[src/rtl/clk_rst_gen_pkg.sv]
// Shared types and default constants for the clock/reset generator.
//   seq_state_e : reset sequencer states
//   DEF_*       : default parameter values for clk_rst_gen / clk_div_ch
package clk_rst_gen_pkg;

    typedef enum logic [1:0] {
        ST_ASSERT  = 2'd0,
        ST_HOLD    = 2'd1,
        ST_STAGGER = 2'd2,
        ST_DONE    = 2'd3
    } seq_state_e;

    localparam int unsigned DEF_NUM_CH   = 4;
    localparam int unsigned DEF_DIV_W    = 8;
    localparam int unsigned DEF_HOLD_CYC = 16;
    localparam int unsigned DEF_STAGGER  = 4;
    localparam int unsigned DEF_DIV_VAL  = 1;

    function automatic int unsigned max_u(input int unsigned a, input int unsigned b);
        return (a > b) ? a : b;
    endfunction

endpackage

[src/rtl/clk_div_ch.sv]
// One divided-clock channel: divide register, cycle counter, one-cycle
// clock-enable pulse and a 50% duty divided clock.
//   clk_i  : clock            rst_i : synchronous active-high reset
//   run_i  : counter advances (low freezes count, ce and clock level)
//   upd_i  : load div_i and restart the count (takes priority over a pulse)
//   div_i  : new divide value N, effective divide is max(N,1)
//   ce_o   : one-cycle pulse every effective-divide cycles
//   clk_o  : toggles on every ce pulse
module clk_div_ch
    import clk_rst_gen_pkg::*;
#(
    parameter int unsigned DIV_W   = DEF_DIV_W,
    parameter int unsigned DEF_DIV = DEF_DIV_VAL
) (
    input  logic             clk_i,
    input  logic             rst_i,
    input  logic             run_i,
    input  logic             upd_i,
    input  logic [DIV_W-1:0] div_i,
    output logic             ce_o,
    output logic             clk_o
);

    logic [DIV_W-1:0] div_q, div_d;
    logic [DIV_W-1:0] cnt_q, cnt_d;
    logic             ce_q, ce_d;
    logic             dclk_q, dclk_d;
    logic [DIV_W-1:0] last_c;

    // Terminal count is E-1; N=0 behaves as N=1.
    assign last_c = (div_q == '0) ? '0 : div_q - DIV_W'(1);

    always_comb begin
        div_d  = div_q;
        cnt_d  = cnt_q;
        ce_d   = 1'b0;
        dclk_d = dclk_q;
        if (upd_i) begin
            div_d = div_i;
            cnt_d = '0;
        end else if (run_i) begin
            if (cnt_q == last_c) begin
                cnt_d  = '0;
                ce_d   = 1'b1;
                dclk_d = ~dclk_q;
            end else begin
                cnt_d = cnt_q + DIV_W'(1);
            end
        end
    end

    always_ff @(posedge clk_i) begin
        if (rst_i) begin
            div_q  <= DIV_W'(DEF_DIV);
            cnt_q  <= '0;
            ce_q   <= 1'b0;
            dclk_q <= 1'b0;
        end else begin
            div_q  <= div_d;
            cnt_q  <= cnt_d;
            ce_q   <= ce_d;
            dclk_q <= dclk_d;
        end
    end

    assign ce_o  = ce_q;
    assign clk_o = dclk_q;

endmodule

[src/rtl/clk_rst_gen.sv]
// Multi-channel clock-enable / divided-clock generator with a staggered
// reset-release sequencer.
//   clk, rst            : clock, synchronous active-high reset
//   cfg_valid/cfg_ready : divide-update handshake
//   cfg_ch, cfg_div     : target channel and new divide value
//   ch_clk, ch_ce       : per-channel divided clock and enable pulse
//   ch_rst_n            : per-channel active-low reset, released in order
//   seq_done            : all channel resets released
// Build option: define CLK_RST_GEN_GATE_EN to add ch_gate_en, a per-channel
// run enable that freezes a channel's divider while low.
module clk_rst_gen
    import clk_rst_gen_pkg::*;
#(
    parameter  int unsigned NUM_CH   = DEF_NUM_CH,
    parameter  int unsigned DIV_W    = DEF_DIV_W,
    parameter  int unsigned HOLD_CYC = DEF_HOLD_CYC,
    parameter  int unsigned STAGGER  = DEF_STAGGER,
    parameter  int unsigned DEF_DIV  = DEF_DIV_VAL,
    localparam int unsigned CH_W     = (NUM_CH > 1) ? $clog2(NUM_CH) : 1
) (
    input  logic              clk,
    input  logic              rst,
    input  logic              cfg_valid,
    output logic              cfg_ready,
    input  logic [CH_W-1:0]   cfg_ch,
    input  logic [DIV_W-1:0]  cfg_div,
`ifdef CLK_RST_GEN_GATE_EN
    input  logic [NUM_CH-1:0] ch_gate_en,
`endif
    output logic [NUM_CH-1:0] ch_clk,
    output logic [NUM_CH-1:0] ch_ce,
    output logic [NUM_CH-1:0] ch_rst_n,
    output logic              seq_done
);

    localparam int unsigned REL_LAST = (NUM_CH - 1) * STAGGER;
    localparam int unsigned CNT_MAX  = max_u(HOLD_CYC, REL_LAST);
    localparam int unsigned CNT_W    = $clog2(CNT_MAX + 2);

    seq_state_e          state_q, state_d;
    logic [CNT_W-1:0]    cnt_q, cnt_d;
    logic [NUM_CH-1:0]   rst_n_q, rst_n_d;
    logic                done_q, done_d;
    logic                ready_q, ready_d;
    logic [NUM_CH-1:0]   rel_first_c;
    logic [NUM_CH-1:0]   rel_next_c;
    logic [NUM_CH-1:0]   gate_c;
    logic                accept_c;

`ifdef CLK_RST_GEN_GATE_EN
    assign gate_c = ch_gate_en;
`else
    assign gate_c = '1;
`endif

    // Release masks: channels due on STAGGER entry, and due on the next STAGGER cycle.
    for (genvar g = 0; g < NUM_CH; g++) begin : g_rel
        localparam int unsigned REL_AT = 32'(g) * STAGGER;
        assign rel_first_c[g] = (REL_AT == 0);
        assign rel_next_c[g]  = ((32'(cnt_q) + 32'd1) >= REL_AT);
    end

    // Sequencer next state and outputs.
    always_comb begin
        state_d = state_q;
        cnt_d   = cnt_q;
        rst_n_d = rst_n_q;
        done_d  = done_q;
        unique case (state_q)
            ST_ASSERT: begin
                cnt_d = '0;
                if (HOLD_CYC == 0) begin
                    state_d = ST_STAGGER;
                    rst_n_d = rel_first_c;
                end else begin
                    state_d = ST_HOLD;
                end
            end
            ST_HOLD: begin
                if (32'(cnt_q) == HOLD_CYC - 32'd1) begin
                    state_d = ST_STAGGER;
                    cnt_d   = '0;
                    rst_n_d = rst_n_q | rel_first_c;
                end else begin
                    cnt_d = cnt_q + CNT_W'(1);
                end
            end
            ST_STAGGER: begin
                if (rst_n_q[NUM_CH-1]) begin
                    state_d = ST_DONE;
                    done_d  = 1'b1;
                end else begin
                    cnt_d   = cnt_q + CNT_W'(1);
                    rst_n_d = rst_n_q | rel_next_c;
                end
            end
            ST_DONE: begin
                done_d = 1'b1;
            end
            default: state_d = ST_ASSERT;
        endcase
        ready_d = (state_d != ST_ASSERT);
    end

    always_ff @(posedge clk) begin
        if (rst) begin
            state_q <= ST_ASSERT;
            cnt_q   <= '0;
            rst_n_q <= '0;
            done_q  <= 1'b0;
            ready_q <= 1'b0;
        end else begin
            state_q <= state_d;
            cnt_q   <= cnt_d;
            rst_n_q <= rst_n_d;
            done_q  <= done_d;
            ready_q <= ready_d;
        end
    end

    // ready_q is high exactly when the sequencer has left ASSERT, so it also
    // serves as the divider run enable.
    assign accept_c = cfg_valid & ready_q;

    for (genvar g = 0; g < NUM_CH; g++) begin : g_ch
        clk_div_ch #(
            .DIV_W   (DIV_W),
            .DEF_DIV (DEF_DIV)
        ) u_ch (
            .clk_i (clk),
            .rst_i (rst),
            .run_i (ready_q & gate_c[g]),
            .upd_i (accept_c && (cfg_ch == CH_W'(g))),
            .div_i (cfg_div),
            .ce_o  (ch_ce[g]),
            .clk_o (ch_clk[g])
        );
    end

    assign cfg_ready = ready_q;
    assign ch_rst_n  = rst_n_q;
    assign seq_done  = done_q;

endmodule

[config.mk]
export PLATFORM = ihp-sg13g2
export DESIGN_NAME = clk_rst_gen
export DESIGN_NICKNAME = d
export VERILOG_FILES = /design/src/rtl/clk_rst_gen_pkg.sv /design/src/rtl/clk_div_ch.sv /design/src/rtl/clk_rst_gen.sv
export SDC_FILE = /design/constraint.sdc
export NUM_CORES = 1
export LEC_CHECK = 0
export ABC_AREA = 1
export BUFFER_PORTS_ARGS = -buffer_cell sg13g2_buf_4
export CAP_MARGIN = 20
export CORE_AREA = 24 24 241 190
export DETAILED_ROUTE_END_ITERATION = 10
export DIE_AREA = 0 0 265 214
export GPL_TIMING_DRIVEN = 0
export PLACE_DENSITY = 0.43
export SYNTH_ARGS = -nofsm -noshare
export SYNTH_HDL_FRONTEND = slang
export SYNTH_SLANG_ARGS = --single-unit
[constraint.sdc]
create_clock -name clk -period 1.8 [get_ports clk]
set_clock_uncertainty 0.15 [all_clocks]
set_input_delay 0.36 -clock clk [delete_from_list [all_inputs] [get_ports clk]]
set_output_delay 0.36 -clock clk [all_outputs]
set_load 0.1 [all_outputs]
**After elaboration in Yosys (flattened, before gate mapping)**

Cells that the tools add are included.

- Register bits: 85
- Bits in latches: 0
- Bits in writable memories: 0
- Bits in read-only memories: 0
- Input port bits: 13
- Memories kept: 0

- Add/subtract/negate cells: 10
- Multiply operators: 0
- Div/mod/pow operators: 0
- $lt $le $gt $ge: 3
- Equal/unequal tests: 14
- Shifts and indexed selects: 0
- Muxes and demuxes: 23
- Bitwise operators: 13
- Reductions and logical operators: 31

Operators by type and width:

| operator | number |
|---|---|
| 8-bit two-way mux | 8 |
| 8-bit by 1-bit adder with 8-bit output (second input constant) | 4 |
| 8-bit == test | 4 |
| 32-bit by 3-bit >= comparator with 1-bit output (second input constant) | 1 |
| 32-bit by 4-bit >= comparator with 1-bit output (second input constant) | 1 |
| 8-bit zero test | 4 |
| 8-bit by 1-bit subtractor with 8-bit output (second input constant) | 4 |
| 3-bit AND reduction | 6 |
| 5-bit one-hot mux with 3 select lines | 1 |
| 3-bit OR reduction | 4 |
| 1-bit inverter | 11 |
| 5-bit two-way mux | 2 |
| 2-bit == test (second input constant) | 4 |
| 4-bit one-hot mux with 2 select lines | 1 |
| 2-bit OR reduction | 4 |
| 5-bit by 1-bit adder with 6-bit output (second input constant) | 1 |
| 6-bit by 4-bit >= comparator with 1-bit output (second input constant) | 1 |
| 1-bit two-way mux | 6 |
| 2-bit inequality test (second input constant) | 3 |
| 2-bit one-hot mux with 3 select lines | 1 |
| 2-bit AND reduction | 3 |
| 2-bit nonzero test | 3 |
| 5-bit by 1-bit adder with 5-bit output (second input constant) | 1 |
| 5-bit by 4-bit == test with 1-bit output (second input constant) | 1 |
| 9 further kinds | 15 |

**Logic depth before layout (Yosys ltp)**

Gate-level depths: netlist of run 1.

- Depth after elaboration: 5
- Depth in mapped cells: 14
- Mapped depth without buffers: 14

**Modules after synthesis**

From an unflattened synthesis of run 1, not the netlist that was laid out.

- Cells, all modules: 609
- Area, all modules: 8616.6 µm²

By module, submodules not included:

| module | times used | cells an instance | area each (µm²) | sequential area each (µm²) |
|---|---|---|---|---|
| clk_div_ch | 4 | 132 | 1856.1 | 881.8 |
| clk_rst_gen | 1 | 81 | 1192.1 | 636.9 |

**Worst setup path before layout of run 1**

OpenSTA, ideal clock, no wires.

- Kind: register -> register
- Start point: register ready_q (netlist: cfg_ready)
- End point: register g_ch[2].u_ch.cnt_q[7]
- Library setup time: 127 ps
- Data arrival time: 1406 ps
- Required time: 1523 ps
- Path slack: 117 ps
- Stages on the path, launching flop included: 9
- Cells stage by stage: dfrbpq_1 buf_8 nand2_1 nor3_1 nand3_1 nor2_1 nand2_1 xor2_1 nor2_1

- Cells in the longest elaborated chain, start to end: 3

Ends and longest elaborated chain:

| what | RTL line | RTL |
|---|---|---|
| start: declaration | clk_rst_gen.sv:44 | `logic ready_q, ready_d;` |
| start signal: assignment | clk_rst_gen.sv:117 | `ready_q <= ready_d;` |
| 1-bit bitwise AND | clk_rst_gen.sv:123 | `assign accept_c = cfg_valid & ready_q;` |
| 1-bit logical AND | clk_rst_gen.sv:133 | `.upd_i (accept_c && (cfg_ch == CH_W'(g))),` |
| 2-bit OR reduction (no line) | -- |  |
| end signal: assignment | clk_div_ch.sv:60 | `cnt_q <= cnt_d;` |
| end: declaration | clk_div_ch.sv:25 | `logic [DIV_W-1:0] cnt_q, cnt_d;` |

Parallel ways exist; a longest one is shown, timed or not.
A chain may end at the register's enable or synchronous reset.

**Final worst setup path of run 1**

- Start point: register g_ch[0].u_ch.div_q[1]
- End point: register g_ch[0].u_ch.dclk_q

- Cells in the longest elaborated chain, start to end: 4
- Elaborated cells on any way between the ends: 5
- Those cells by class: add/sub: 1; eq/ne: 1; mux: 1; reduce/logical: 2

Ends and longest elaborated chain:

| what | RTL line | RTL |
|---|---|---|
| start: declaration | clk_div_ch.sv:24 | `logic [DIV_W-1:0] div_q, div_d;` |
| start signal: assignment | clk_div_ch.sv:54 | `div_q <= DIV_W'(DEF_DIV);` |
| start signal: assignment | clk_div_ch.sv:59 | `div_q <= div_d;` |
| 8-bit by 1-bit subtractor with 8-bit output or 8-bit zero test (tied branches) | clk_div_ch.sv:31 | `assign last_c = (div_q == '0) ? '0 : div_q - DIV_W'(1);` |
| 8-bit two-way mux (*) | clk_div_ch.sv:31 |  |
| 8-bit == test (*) | clk_div_ch.sv:42 | `if (cnt_q == last_c) begin` |
| 3-bit AND reduction (no line) (*) | -- |  |
| end signal: assignment | clk_div_ch.sv:62 | `dclk_q <= dclk_d;` |
| end: declaration | clk_div_ch.sv:27 | `logic dclk_q, dclk_d;` |

Every way passes the cells marked *; elsewhere a longest branch is shown, timed or not.

==> flow_summary.ini, run 1 <==
[pwr]
worst_ir_drop_vdd_mv = 10.88
p_leak_nw = 1551
cellPowerDensity_nw_per_um2 = 467.5
design_power_total_mw = 5.158

[clocking]
cts-buffers-inserted = 17
ctsHoldBuffers = 0
htree_num_levels = 4
tritoncts = built
clock-root-buffer = sg13g2_buf_8
worst_setup_hold_path_clk_slew_ps = 30
clk_path_buf_depth = 2
worst_skew_pair.late_latency_ps = 300
cts_sinks = 85

[routing]
detailroute.wirelength.metal4_um = 123
first_drt_iteration_drcs = 150
routed_wire_length_per_instance_um = 20.74
drt_pass1_iterations = 4
count_of_vias_placed_by_the_detailed_router = 4017
routed-wl-metal3_mm = 8.300
route.layer.metal2.wl_mm = 7.982
detail_route.vias_per_cell = 5.078
detail_route.wirelength_mm = 16.41
remaining_drc_errors = 0
antenna_left = 0

[worst_setup_path]
worst-r2r-cell-count = 15
critical_path.startpoint_type = flip-flop
cp_data_required_time_ps = 1830
critical_path.endpoint_type = flip-flop
critical_path.reg2reg.startpoint = g_ch[0].u_ch.div_q[1]
path_class = flip-flop to flip-flop
r2r_end = g_ch[0].u_ch.clk_o
timing.reg2reg.setup_slack_ps = 90
data_arrival_time_of_the_critical_path_ps = 1740
crit_fanout = 8

[run_status]
outcome = finished, violations left
violations_in_the_final_reports = fanout limit

[yosys]
ys_top_cells_by_area = sg13g2_dfrbpq_1 48%, sg13g2_nand2_1 8.7%, sg13g2_xnor2_1 6.7%
synthesis.area_per_instance_um2 = 14.29
syn-cell-area_um2 = 8671
ys.warnings.count = 1
yosys_most_used_dff = sg13g2_dfrbpq_1
ys_ff_latch = 85
netlist_top_cells_count = 104 x sg13g2_nand2_1, 85 x sg13g2_dfrbpq_1, 78 x sg13g2_inv_1
synth_cell_type_count = 27
synth.most_common_cell = sg13g2_nand2_1
ys_seq_area_frac = 0.4802
synth_largest_area_cell = sg13g2_dfrbpq_1
netlist.area_leader.share = 0.4802
synthCells = 607

[layout]
multi_input_area_um2 = 3979
non_filler_instance_count_after_layout = 791
layout-drive-gt1-share = 0.1568
antenna_cells_inserted = 0
synthToLayoutAreaGrowth_pct = 27.24
num-nets-final = 795
seqCellArea_um2 = 4179
fill_cells = 2424

[min_path]
endpoint_of_the_worst_hold_timing_path = ch_rst_n[0]
min-delay-path-class = flip-flop to flip-flop
hold_start = ch_rst_n[0]
hold-path-cell-count = 2

[sta]
unrepaired_setup_endpoints_after_global_routing = yes
worstMarginPinSlew_ps = 309.8
max_fanout_violation_count = 1
finalWorstPathRequiredPeriod_ps = 1714
post-route-period-util = 0.9523
worst_hold_slack_ps = 136.2
fmax_mhz = 583.4
final_hold_vios = 0
final-setup-viol-count = 0
report.final.slew_viol_count = 0
slew_headroom = 0.8764

[grt]
grt_overflow = 0
grt_start_max_net_pins = 17
first_global_vias = 4289
grt.total_usage = 0.04055
grt_antenna_before_repair = 0
grt_first_pass_wirelength_mm = 25.87

[die]
dieWidth_um = 265
initial_core_util = 0.2459
placement_rows = 43
core_area_um2 = 35260
well_tap_count = 0
fp.dieH_um = 214
ioPinCount = 27
die_area_um2 = 56710

[run]
max_cap_viol_count = 0

[placement]
place_congestion = 0.4603
placed_wire_length_estimate_after_detailed_placement_mm = 12.37
placed_cells_incl_taps = 732
portBuffers = 26
-- worst max path at each step --
stage                           from                     to  slack [ps]  cells after the start
2_1_floorplan              cfg_ready  g_ch[2].u_ch.cnt_q[7]         120                      8
3_3_place_gp   g_ch[1].u_ch.div_q[1]  g_ch[1].u_ch.cnt_q[2]         -70                     13
3_5_place_dp   g_ch[1].u_ch.div_q[0]  g_ch[1].u_ch.cnt_q[3]        -210                     14
4_1_cts        g_ch[1].u_ch.div_q[1]  g_ch[1].u_ch.cnt_q[2]           4                     14
5_1_grt        g_ch[0].u_ch.div_q[1]  g_ch[0].u_ch.cnt_q[3]         -90                     13
6_report       g_ch[0].u_ch.div_q[1]     g_ch[0].u_ch.clk_o          90                     15
-- layout make-up --
type,count,area share
tie cells,85,0.05591
flip-flops and latches,85,0.3787
clock inverters,11,0.005427
inverters,81,0.04095
clock buffers,17,0.06792
repair buffers,72,0.06907
multi-input cells,416,0.3606
plain buffers,24,0.02138
-- worst max-delay path, stage by stage, from the launching register on --
cell             delay (ps)
sg13g2_dfrbpq_2         190
sg13g2_nor2_2            80
sg13g2_nand3_1          120
sg13g2_nor3_2           150
sg13g2_nand3_1          110
sg13g2_buf_2            100
sg13g2_buf_8             80
sg13g2_nand2_1           30
sg13g2_nand2_1           50
sg13g2_nand2_1           60
sg13g2_nand2_2           70
sg13g2_nor2_2            70
sg13g2_buf_1             90
sg13g2_nand3_1           80
sg13g2_nand2b_1          50
sg13g2_nor2b_1           90
-- report_power, final --
part           switching (mW)  internal (mW)
clock                   0.650           1.35
sequential             0.0271           2.63
combinational           0.316          0.182
-- layer usage --
layer   vias to the layer above  global-route usage  share of wire
Metal2                     1717             0.08403           0.49
Metal4                        0                   0         0.0075
Metal5                        -                   0              0
Metal1                     2277                   -              -
Metal3                       23             0.07831           0.51
-- state kept, by name, summed over array words and instances, names as in the netlist --
register and count:
cfg_ready 1, ch_rst_n 4, cnt_q 5, g_ch.u_ch.ce_o 4, g_ch.u_ch.clk_o 4, g_ch.u_ch.cnt_q 32, g_ch.u_ch.div_q 32, seq_done 1
state_q 2
-- through the flow --
| stage | cell area [µm²] | utilization | TNS [ps] | worst slack (ps) |
|---|---|---|---|---|
| after detailed placement | 9767 | 0.2770 | -5649 | -205.2 |
| after CTS | 10720 | 0.3039 | 0 | 4.340 |
| after global placement | 9658 | 0.2739 | -610.3 | -67.06 |
| after global routing | 11030 | 0.3129 | -1171 | -90.23 |
| final | 11030 | 0.3129 | 0 | 85.79 |
| after floorplan | 9281 | - | 0 | 117.3 |
-- cell families after synthesis --
group	after synthesis	share of synthesized area
AOI/OAI and AO/OA	98	0.1032
buffers and inverters	105	0.07805
xor gates and xnor gates	44	0.07366
other	1	0.0008370
and+or+nand+nor	274	0.2641
DFF	85	0.4802
-- cells in the final DEF (no fill, tap or decap), drive strengths merged, types with 8 or more instances in the layout --
cell type and count:
nand2 109, inv 92, nor2b 8, tiehi 85, a21oi 56, o21ai 41, nand2b 16, nor3 24
xnor2 40, dfrbpq 85, nor2 63, buf 113, nand3 44
-- timing repair --
action                                  4_1_cts  5_1_grt
pin swaps                                     9       30
endpoints found under the setup margin       39       50
gates resized for setup                       8       47
setup buffers                                16       16
Power figures use the tool's default switching activity.
==> inputs of run 2 (changes only) <==
==> constraint.sdc (replaced) <==
create_clock -name clk -period 1.8 [get_ports clk]
set_clock_uncertainty 0.15 [all_clocks]
set_input_delay 0.09 -clock clk [delete_from_list [all_inputs] [get_ports clk]]
set_output_delay 0.09 -clock clk [all_outputs]
set_load 0.1 [all_outputs]
==> run 2 against run 1 <==
  * The run still ends with fanout limit unresolved
  * Final cell count up 2.0%
  * Hold slack worse by 110 ps
  * Flip-flop and latch count unchanged
  * Clock power about the same
  * Critical path type unchanged
  * Largest cell class unchanged
==> flow_summary.ini, run 2 (synthesis gave the netlist of run 1 again) <==
[run_status]
outcome = finished, violations left
violations_in_the_final_reports = fanout limit

[clocking]
clk_path_buf_depth = 2
worst_skew_pair.late_latency_ps = 300
cts_sinks = 85
htree_num_levels = 4
worst_setup_hold_path_clk_slew_ps = 30
clock-root-buffer = sg13g2_buf_8
tritoncts = built
cts-buffers-inserted = 17

[grt]
grt_antenna_before_repair = 0
metal4_layer_usage_reported_by_global_route = 0
grt-busiest-layer = Metal2
first_global_vias = 4349
grt_start_max_net_pins = 17
grt_overflow = 0
grtUsagemetal2 = 0.08495
grt.total_usage = 0.04082
use_metal3 = 0.07855
grt_first_pass_wirelength_mm = 26.13

[sta]
worst_hold_slack_ps = 22.65
slew_headroom = 0.8734
fmax_mhz = 584.6
final-setup-viol-count = 0
report.final.slew_viol_count = 0
final_hold_vios = 0
finalWorstPathRequiredPeriod_ps = 1710
unrepaired_setup_endpoints_after_global_routing = yes
max_fanout_violation_count = 1
worstMarginPinSlew_ps = 317.4
post-route-period-util = 0.9503

[min_path]
min-delay-path-class = primary input to flip-flop
hold_start = cfg_valid

[worst_setup_path]
crit_fanout = 8
critical_path.max_stage_delay_ps = 190
critical_path.reg2reg.startpoint = g_ch[0].u_ch.div_q[1]
timing.critical_path.from = g_ch[0].u_ch.div_q[1]
critical_path.n_buffers_inverters = 3
data_arrival_time_of_the_critical_path_ps = 1740
path_class = flip-flop to flip-flop
critical_path.endpoint_type = flip-flop
critical_path.top_delay_family = simple AND/OR/NAND/NOR gates
cp_data_required_time_ps = 1830
timing.critical_path.cells = nor2_2 -> nand3_1 -> nor3_2 -> nand3_1 -> buf_2 -> buf_8 -> nand2_1 -> nand2_1 -> nand2_1 -> nand2_2 -> nor2_2 -> buf_1 -> nand3_1 -> nand2b_1 -> nor2b_1
crit_path_top_delay_cell = sg13g2_dfrbpq_2
critical_path.startpoint_type = flip-flop

[layout]
num-nets-final = 811
layout-drive-gt1-share = 0.1561
antenna_cells_inserted = 0
layout_top_registers = g_ch.u_ch.cnt_q (32), g_ch.u_ch.div_q (32), cnt_q (5)
most_frequent_standard_cell_in_the_layout_excluding_fill_and_tap_cells = sg13g2_nand2_1
synthToLayoutAreaGrowth_pct = 30.01
most-common-layout-cells = 92 x sg13g2_nand2_1, 87 x sg13g2_inv_1, 85 x sg13g2_tiehi
layout.core_utilization = 0.3197
non_filler_instance_count_after_layout = 807
fill_cells = 2405

[routing]
antenna_left = 0
routed_wire_length_per_instance_um = 20.53
remaining_drc_errors = 0
detail_route.vias_per_cell = 5.026
count_of_vias_placed_by_the_detailed_router = 4056
detail_route.wirelength_mm = 16.57
drt_pass1_iterations = 4
first_drt_iteration_drcs = 142

[placement]
placed_wire_length_estimate_after_detailed_placement_mm = 12.37
placed_cells_incl_taps = 732
portBuffers = 26
place_congestion = 0.4603

[die]
die_area_um2 = 56710
dieWidth_um = 265
ioPinCount = 27
initial_core_util = 0.2459
fp.dieH_um = 214
well_tap_count = 0
core_area_um2 = 35260
placement_rows = 43

[pwr]
p_leak_nw = 1542
swShare = 0.1923
power_frac_comb = 0.100
worst_ir_drop_vdd_mv = 10.91
pwr-share-seq = 0.514
design_power_total_mw = 5.177
clock_power_share = 0.386
cellInternalPower_mw = 4.180
p_sw_uw = 995.7
cellPowerDensity_nw_per_um2 = 459.3

[run]
max_cap_viol_count = 0
==> run 2: changes by cell type in the layout (fill, tap and decap cells not counted), sizes merged <==
cell         previous run  this run
dlygate4sd3             0        13
buf                   113       116
==> run 2: stage by stage <==
| stage | setup TNS (ps) | setup WS (ps) | area (µm²) |
|---|---|---|---|
| 3_5_place_dp | -4545 | -205.2 | 9767 |
| 4_1_cts | 0 | 4.340 | 10910 |
| 3_3_place_gp | -610.3 | -67.06 | 9658 |
| 5_1_grt | -1176 | -89.99 | 11270 |
| 6_report | 0 | 89.51 | 11270 |
| 2_1_floorplan | 0 | 117.3 | 9281 |
==> run 2: routing by layer <==
metal / up-vias / routed length, µm
Metal2: 1728 / 8166
Metal4: 0 / 59
Metal5: - / 0
Metal3: 20 / 8342
Metal1: 2308 / -
==> run 2: final cells by class <==
type | instances | area, µm² | area share
buffer | 24 | 235.9 | 0.02092
clock buffer | 17 | 749.3 | 0.06647
clock inverter | 11 | 59.88 | 0.005311
inverter | 81 | 453.6 | 0.04024
multi-input combinational | 416 | 3983 | 0.3533
sequential | 85 | 4179 | 0.3707
tie | 85 | 616.9 | 0.05472
timing repair buffer | 88 | 996.1 | 0.08836
==> run 2: timing repair <==
| action | CTS | global route |
|---|---|---|
| endpoints found under the setup margin | 39 | 51 |
| setup buffers | 16 | 19 |
| gates resized for setup | 8 | 49 |
| hold endpoints to repair | 41 | 3 |
| hold buffers | 12 | 1 |
| pin swaps | 9 | 32 |
==> run 2: power groups by stage <==
stage | sequential [mW] | clock [mW] | combinational, mW
2_1_floorplan | 2.68 | 0 | 0.323
3_3_place_gp | 2.68 | 0 | 0.447
3_5_place_dp | 2.68 | 0 | 0.453
4_1_cts | 2.66 | 2.06 | 0.488
5_1_grt | 2.66 | 2.14 | 0.575
6_report | 2.66 | 2.00 | 0.517
==> run 2: worst paths after layout <==
check	to	slack, ps	depth (start not counted)
min reg2reg	ch_rst_n[0]	140	2
max	g_ch[0].u_ch.clk_o	90	15
max reg2reg	g_ch[0].u_ch.clk_o	90	15
min	g_ch[0].u_ch.div_q[3]	20	6
==> run 2: tightest hold or removal path, delay by kind of cell <==
family / cells / cell delay [ps]
buffers and inverters: 2 / 100
AO/OA/AOI/OAI: 2 / 110
AND/OR/NAND/NOR: 2 / 110
==> inputs of run 3 (changes only) <==
- CTS_BUF_LIST: unset -> sg13g2_buf_16
- SLEW_MARGIN: unset -> 20
==> run 3 against run 2 <==
  * The flow still finishes with violations (fanout limit)
  * Flip-flop and latch count unchanged
  * Die area unchanged
  * Clock power barely moved
  * Global-route usage about the same
  * Non-clock buffer count decreased by 2
  * Final cell count decreased by 0.25%
  * First-iteration DRC count up 11%
  * Design area decreased by 0.23%
  * Critical endpoint is now g_ch[0].u_ch.cnt_q[4]
==> flow_summary.ini, run 3 (synthesis gave the netlist of run 1 again) <==
[grt]
grt.total_usage = 0.04070
grt_overflow = 0
grt_antenna_before_repair = 0
grt_first_pass_wirelength_mm = 26.05
grt_start_max_net_pins = 17
first_global_vias = 4334

[sta]
finalWorstPathRequiredPeriod_ps = 1713
final-setup-viol-count = 0
worst_hold_slack_ps = 35.98
max_fanout_violation_count = 1
final.setup.tns_ps = 0
worstMarginPinSlew_ps = 351.6
fmax_mhz = 583.7
post-route-period-util = 0.9517
final_hold_vios = 0
slew_headroom = 0.8598
report.final.slew_viol_count = 0
unrepaired_setup_endpoints_after_global_routing = yes

[layout]
multi_input_area_um2 = 3979
num-nets-final = 809
fill_cells = 2405
finalInstanceArea_um2 = 11250
seqCellArea_um2 = 4179
layout_top_registers = g_ch.u_ch.cnt_q (32), g_ch.u_ch.div_q (32), cnt_q (5)
most_frequent_standard_cell_in_the_layout_excluding_fill_and_tap_cells = sg13g2_nand2_1
antenna_cells_inserted = 0
layout-drive-gt1-share = 0.1540
most-common-layout-cells = 93 x sg13g2_nand2_1, 88 x sg13g2_inv_1, 85 x sg13g2_tiehi
synthToLayoutAreaGrowth_pct = 29.71

[routing]
first_drt_iteration_drcs = 157
count_of_vias_placed_by_the_detailed_router = 4059
route.layer.metal2.wl_mm = 8.019
detail_route.vias_per_cell = 5.042
detail_route.wirelength_mm = 16.53
drt_pass1_iterations = 4
detailroute.wirelength.metal4_um = 204
antenna_left = 0
routed-wl-metal3_mm = 8.306
remaining_drc_errors = 0
routed_wire_length_per_instance_um = 20.53

[clocking]
worst_setup_hold_path_clk_slew_ps = 20
cts_sinks = 85
clk_path_buf_depth = 2
clock-root-buffer = sg13g2_buf_16
worst_skew_pair.late_latency_ps = 220
cts-buffers-inserted = 17
htree_num_levels = 4
tritoncts = built

[die]
dieWidth_um = 265
core_area_um2 = 35260
well_tap_count = 0
fp.dieH_um = 214
placement_rows = 43
ioPinCount = 27
initial_core_util = 0.2459
die_area_um2 = 56710

[worst_setup_path]
critical_path.max_stage_delay_ps = 190
worst-r2r-cell-count = 13
data_arrival_time_of_the_critical_path_ps = 1650
critical_path.endpoint_type = flip-flop
timing.reg2reg.setup_slack_ps = 90
crit_path_top_delay_cell = sg13g2_dfrbpq_2
path_class = flip-flop to flip-flop
critical_path.reg2reg.startpoint = g_ch[0].u_ch.div_q[1]
timing.critical_path.cells = nor2_2 -> nand3_1 -> nor3_2 -> nand3_1 -> buf_2 -> buf_8 -> nand2_2 -> xor2_1 -> nand2_1 -> nor2_2 -> nand3_1 -> nand2_2 -> nor3_1
worst_path_most_repeated_cell = sg13g2_nand3_1
crit_fanout = 8
r2r_end = g_ch[0].u_ch.cnt_q[4]
cp_data_required_time_ps = 1740
critical_path.startpoint_type = flip-flop

[pwr]
worst_ir_drop_vdd_mv = 6.811
cellPowerDensity_nw_per_um2 = 462.9
design_power_total_mw = 5.207
p_leak_nw = 1543

[min_path]
min-delay-path-class = primary input to flip-flop
hold-path-cell-count = 4
endpoint_of_the_worst_hold_timing_path = g_ch[0].u_ch.div_q[0]
hold_start = rst

[run_status]
outcome = finished, violations left
violations_in_the_final_reports = fanout limit

[placement]
portBuffers = 26
placed_wire_length_estimate_after_detailed_placement_mm = 12.37
placedInstanceArea_um2 = 9767
place_congestion = 0.4603

[run]
max_cap_viol_count = 0
-- run 3: cell types whose count changed in the layout (fill, tap and decap cells not counted) --
cell,delta
sg13g2_buf_16,+1
sg13g2_dlygate4sd3_1,-4
sg13g2_buf_1,+2
sg13g2_nand2_2,-1
sg13g2_nand2_1,+1
sg13g2_inv_1,+1
sg13g2_buf_4,-1
sg13g2_inv_2,-1
-- run 3: metrics by stage --
step / utilization / worst slack (ps) / instances
final: 0.3189 / 86.88 / 805
after global routing: 0.3189 / -89.77 / 805
after CTS: 0.3088 / 1.639 / 785
after detailed placement: 0.2770 / -205.2 / 732
after global placement: 0.2739 / -67.06 / 717
after floorplan: - / 117.3 / 691
-- run 3: how the worst max path moves through the flow --
stage / start / end / slack [ps] / depth (start not counted)
floorplan: cfg_ready / g_ch[2].u_ch.cnt_q[7] / 120 / 8
global placement: g_ch[1].u_ch.div_q[1] / g_ch[1].u_ch.cnt_q[2] / -70 / 13
detailed placement: g_ch[1].u_ch.div_q[0] / g_ch[1].u_ch.cnt_q[3] / -210 / 14
CTS: g_ch[1].u_ch.div_q[1] / g_ch[1].u_ch.cnt_q[2] / 2 / 16
global route: g_ch[0].u_ch.div_q[1] / g_ch[0].u_ch.cnt_q[4] / -90 / 13
finish: g_ch[0].u_ch.div_q[1] / g_ch[0].u_ch.cnt_q[4] / 90 / 13
-- run 3: worst max-delay path: cells and delay by family (launching register included) --
family                 cells  cell delay (ps)
XOR/XNOR                   1              100
AND/OR/NAND/NOR           10              960
buffers and inverters      2              180
flip-flops                 1              190
-- run 3: timing repair --
action | in CTS | in global routing
setup buffers | 16 | 21
endpoints found under the hold margin | 32 | 0
pin swaps | 9 | 32
hold buffers | 9 | 0
setup endpoints to repair | 38 | 50
resized for setup | 8 | 48
-- run 3: final cells by class --
class | count | area share
clock inverters | 11 | 0.005323
repair buffers | 86 | 0.08485
flip-flops and latches | 85 | 0.3715
multi-input cells | 416 | 0.3538
tie cells | 85 | 0.05485
plain buffers | 24 | 0.02097
clock buffers | 17 | 0.06856
inverters | 81 | 0.04017
-- run 3: where the power goes --
part	switching (mW)	internal, mW
clock network	0.649	1.38
registers	0.0268	2.64
logic	0.320	0.194
total	0.995	4.21
-- run 3: metal layers --
metal / vias to the layer above / GRT usage / part of all wire
Metal2: 1721 / 0.08480 / 0.49
Metal3: 28 / 0.07825 / 0.50
Metal1: 2310 / - / -
Metal4: 0 / 0 / 0.012
Metal5: - / 0 / 0
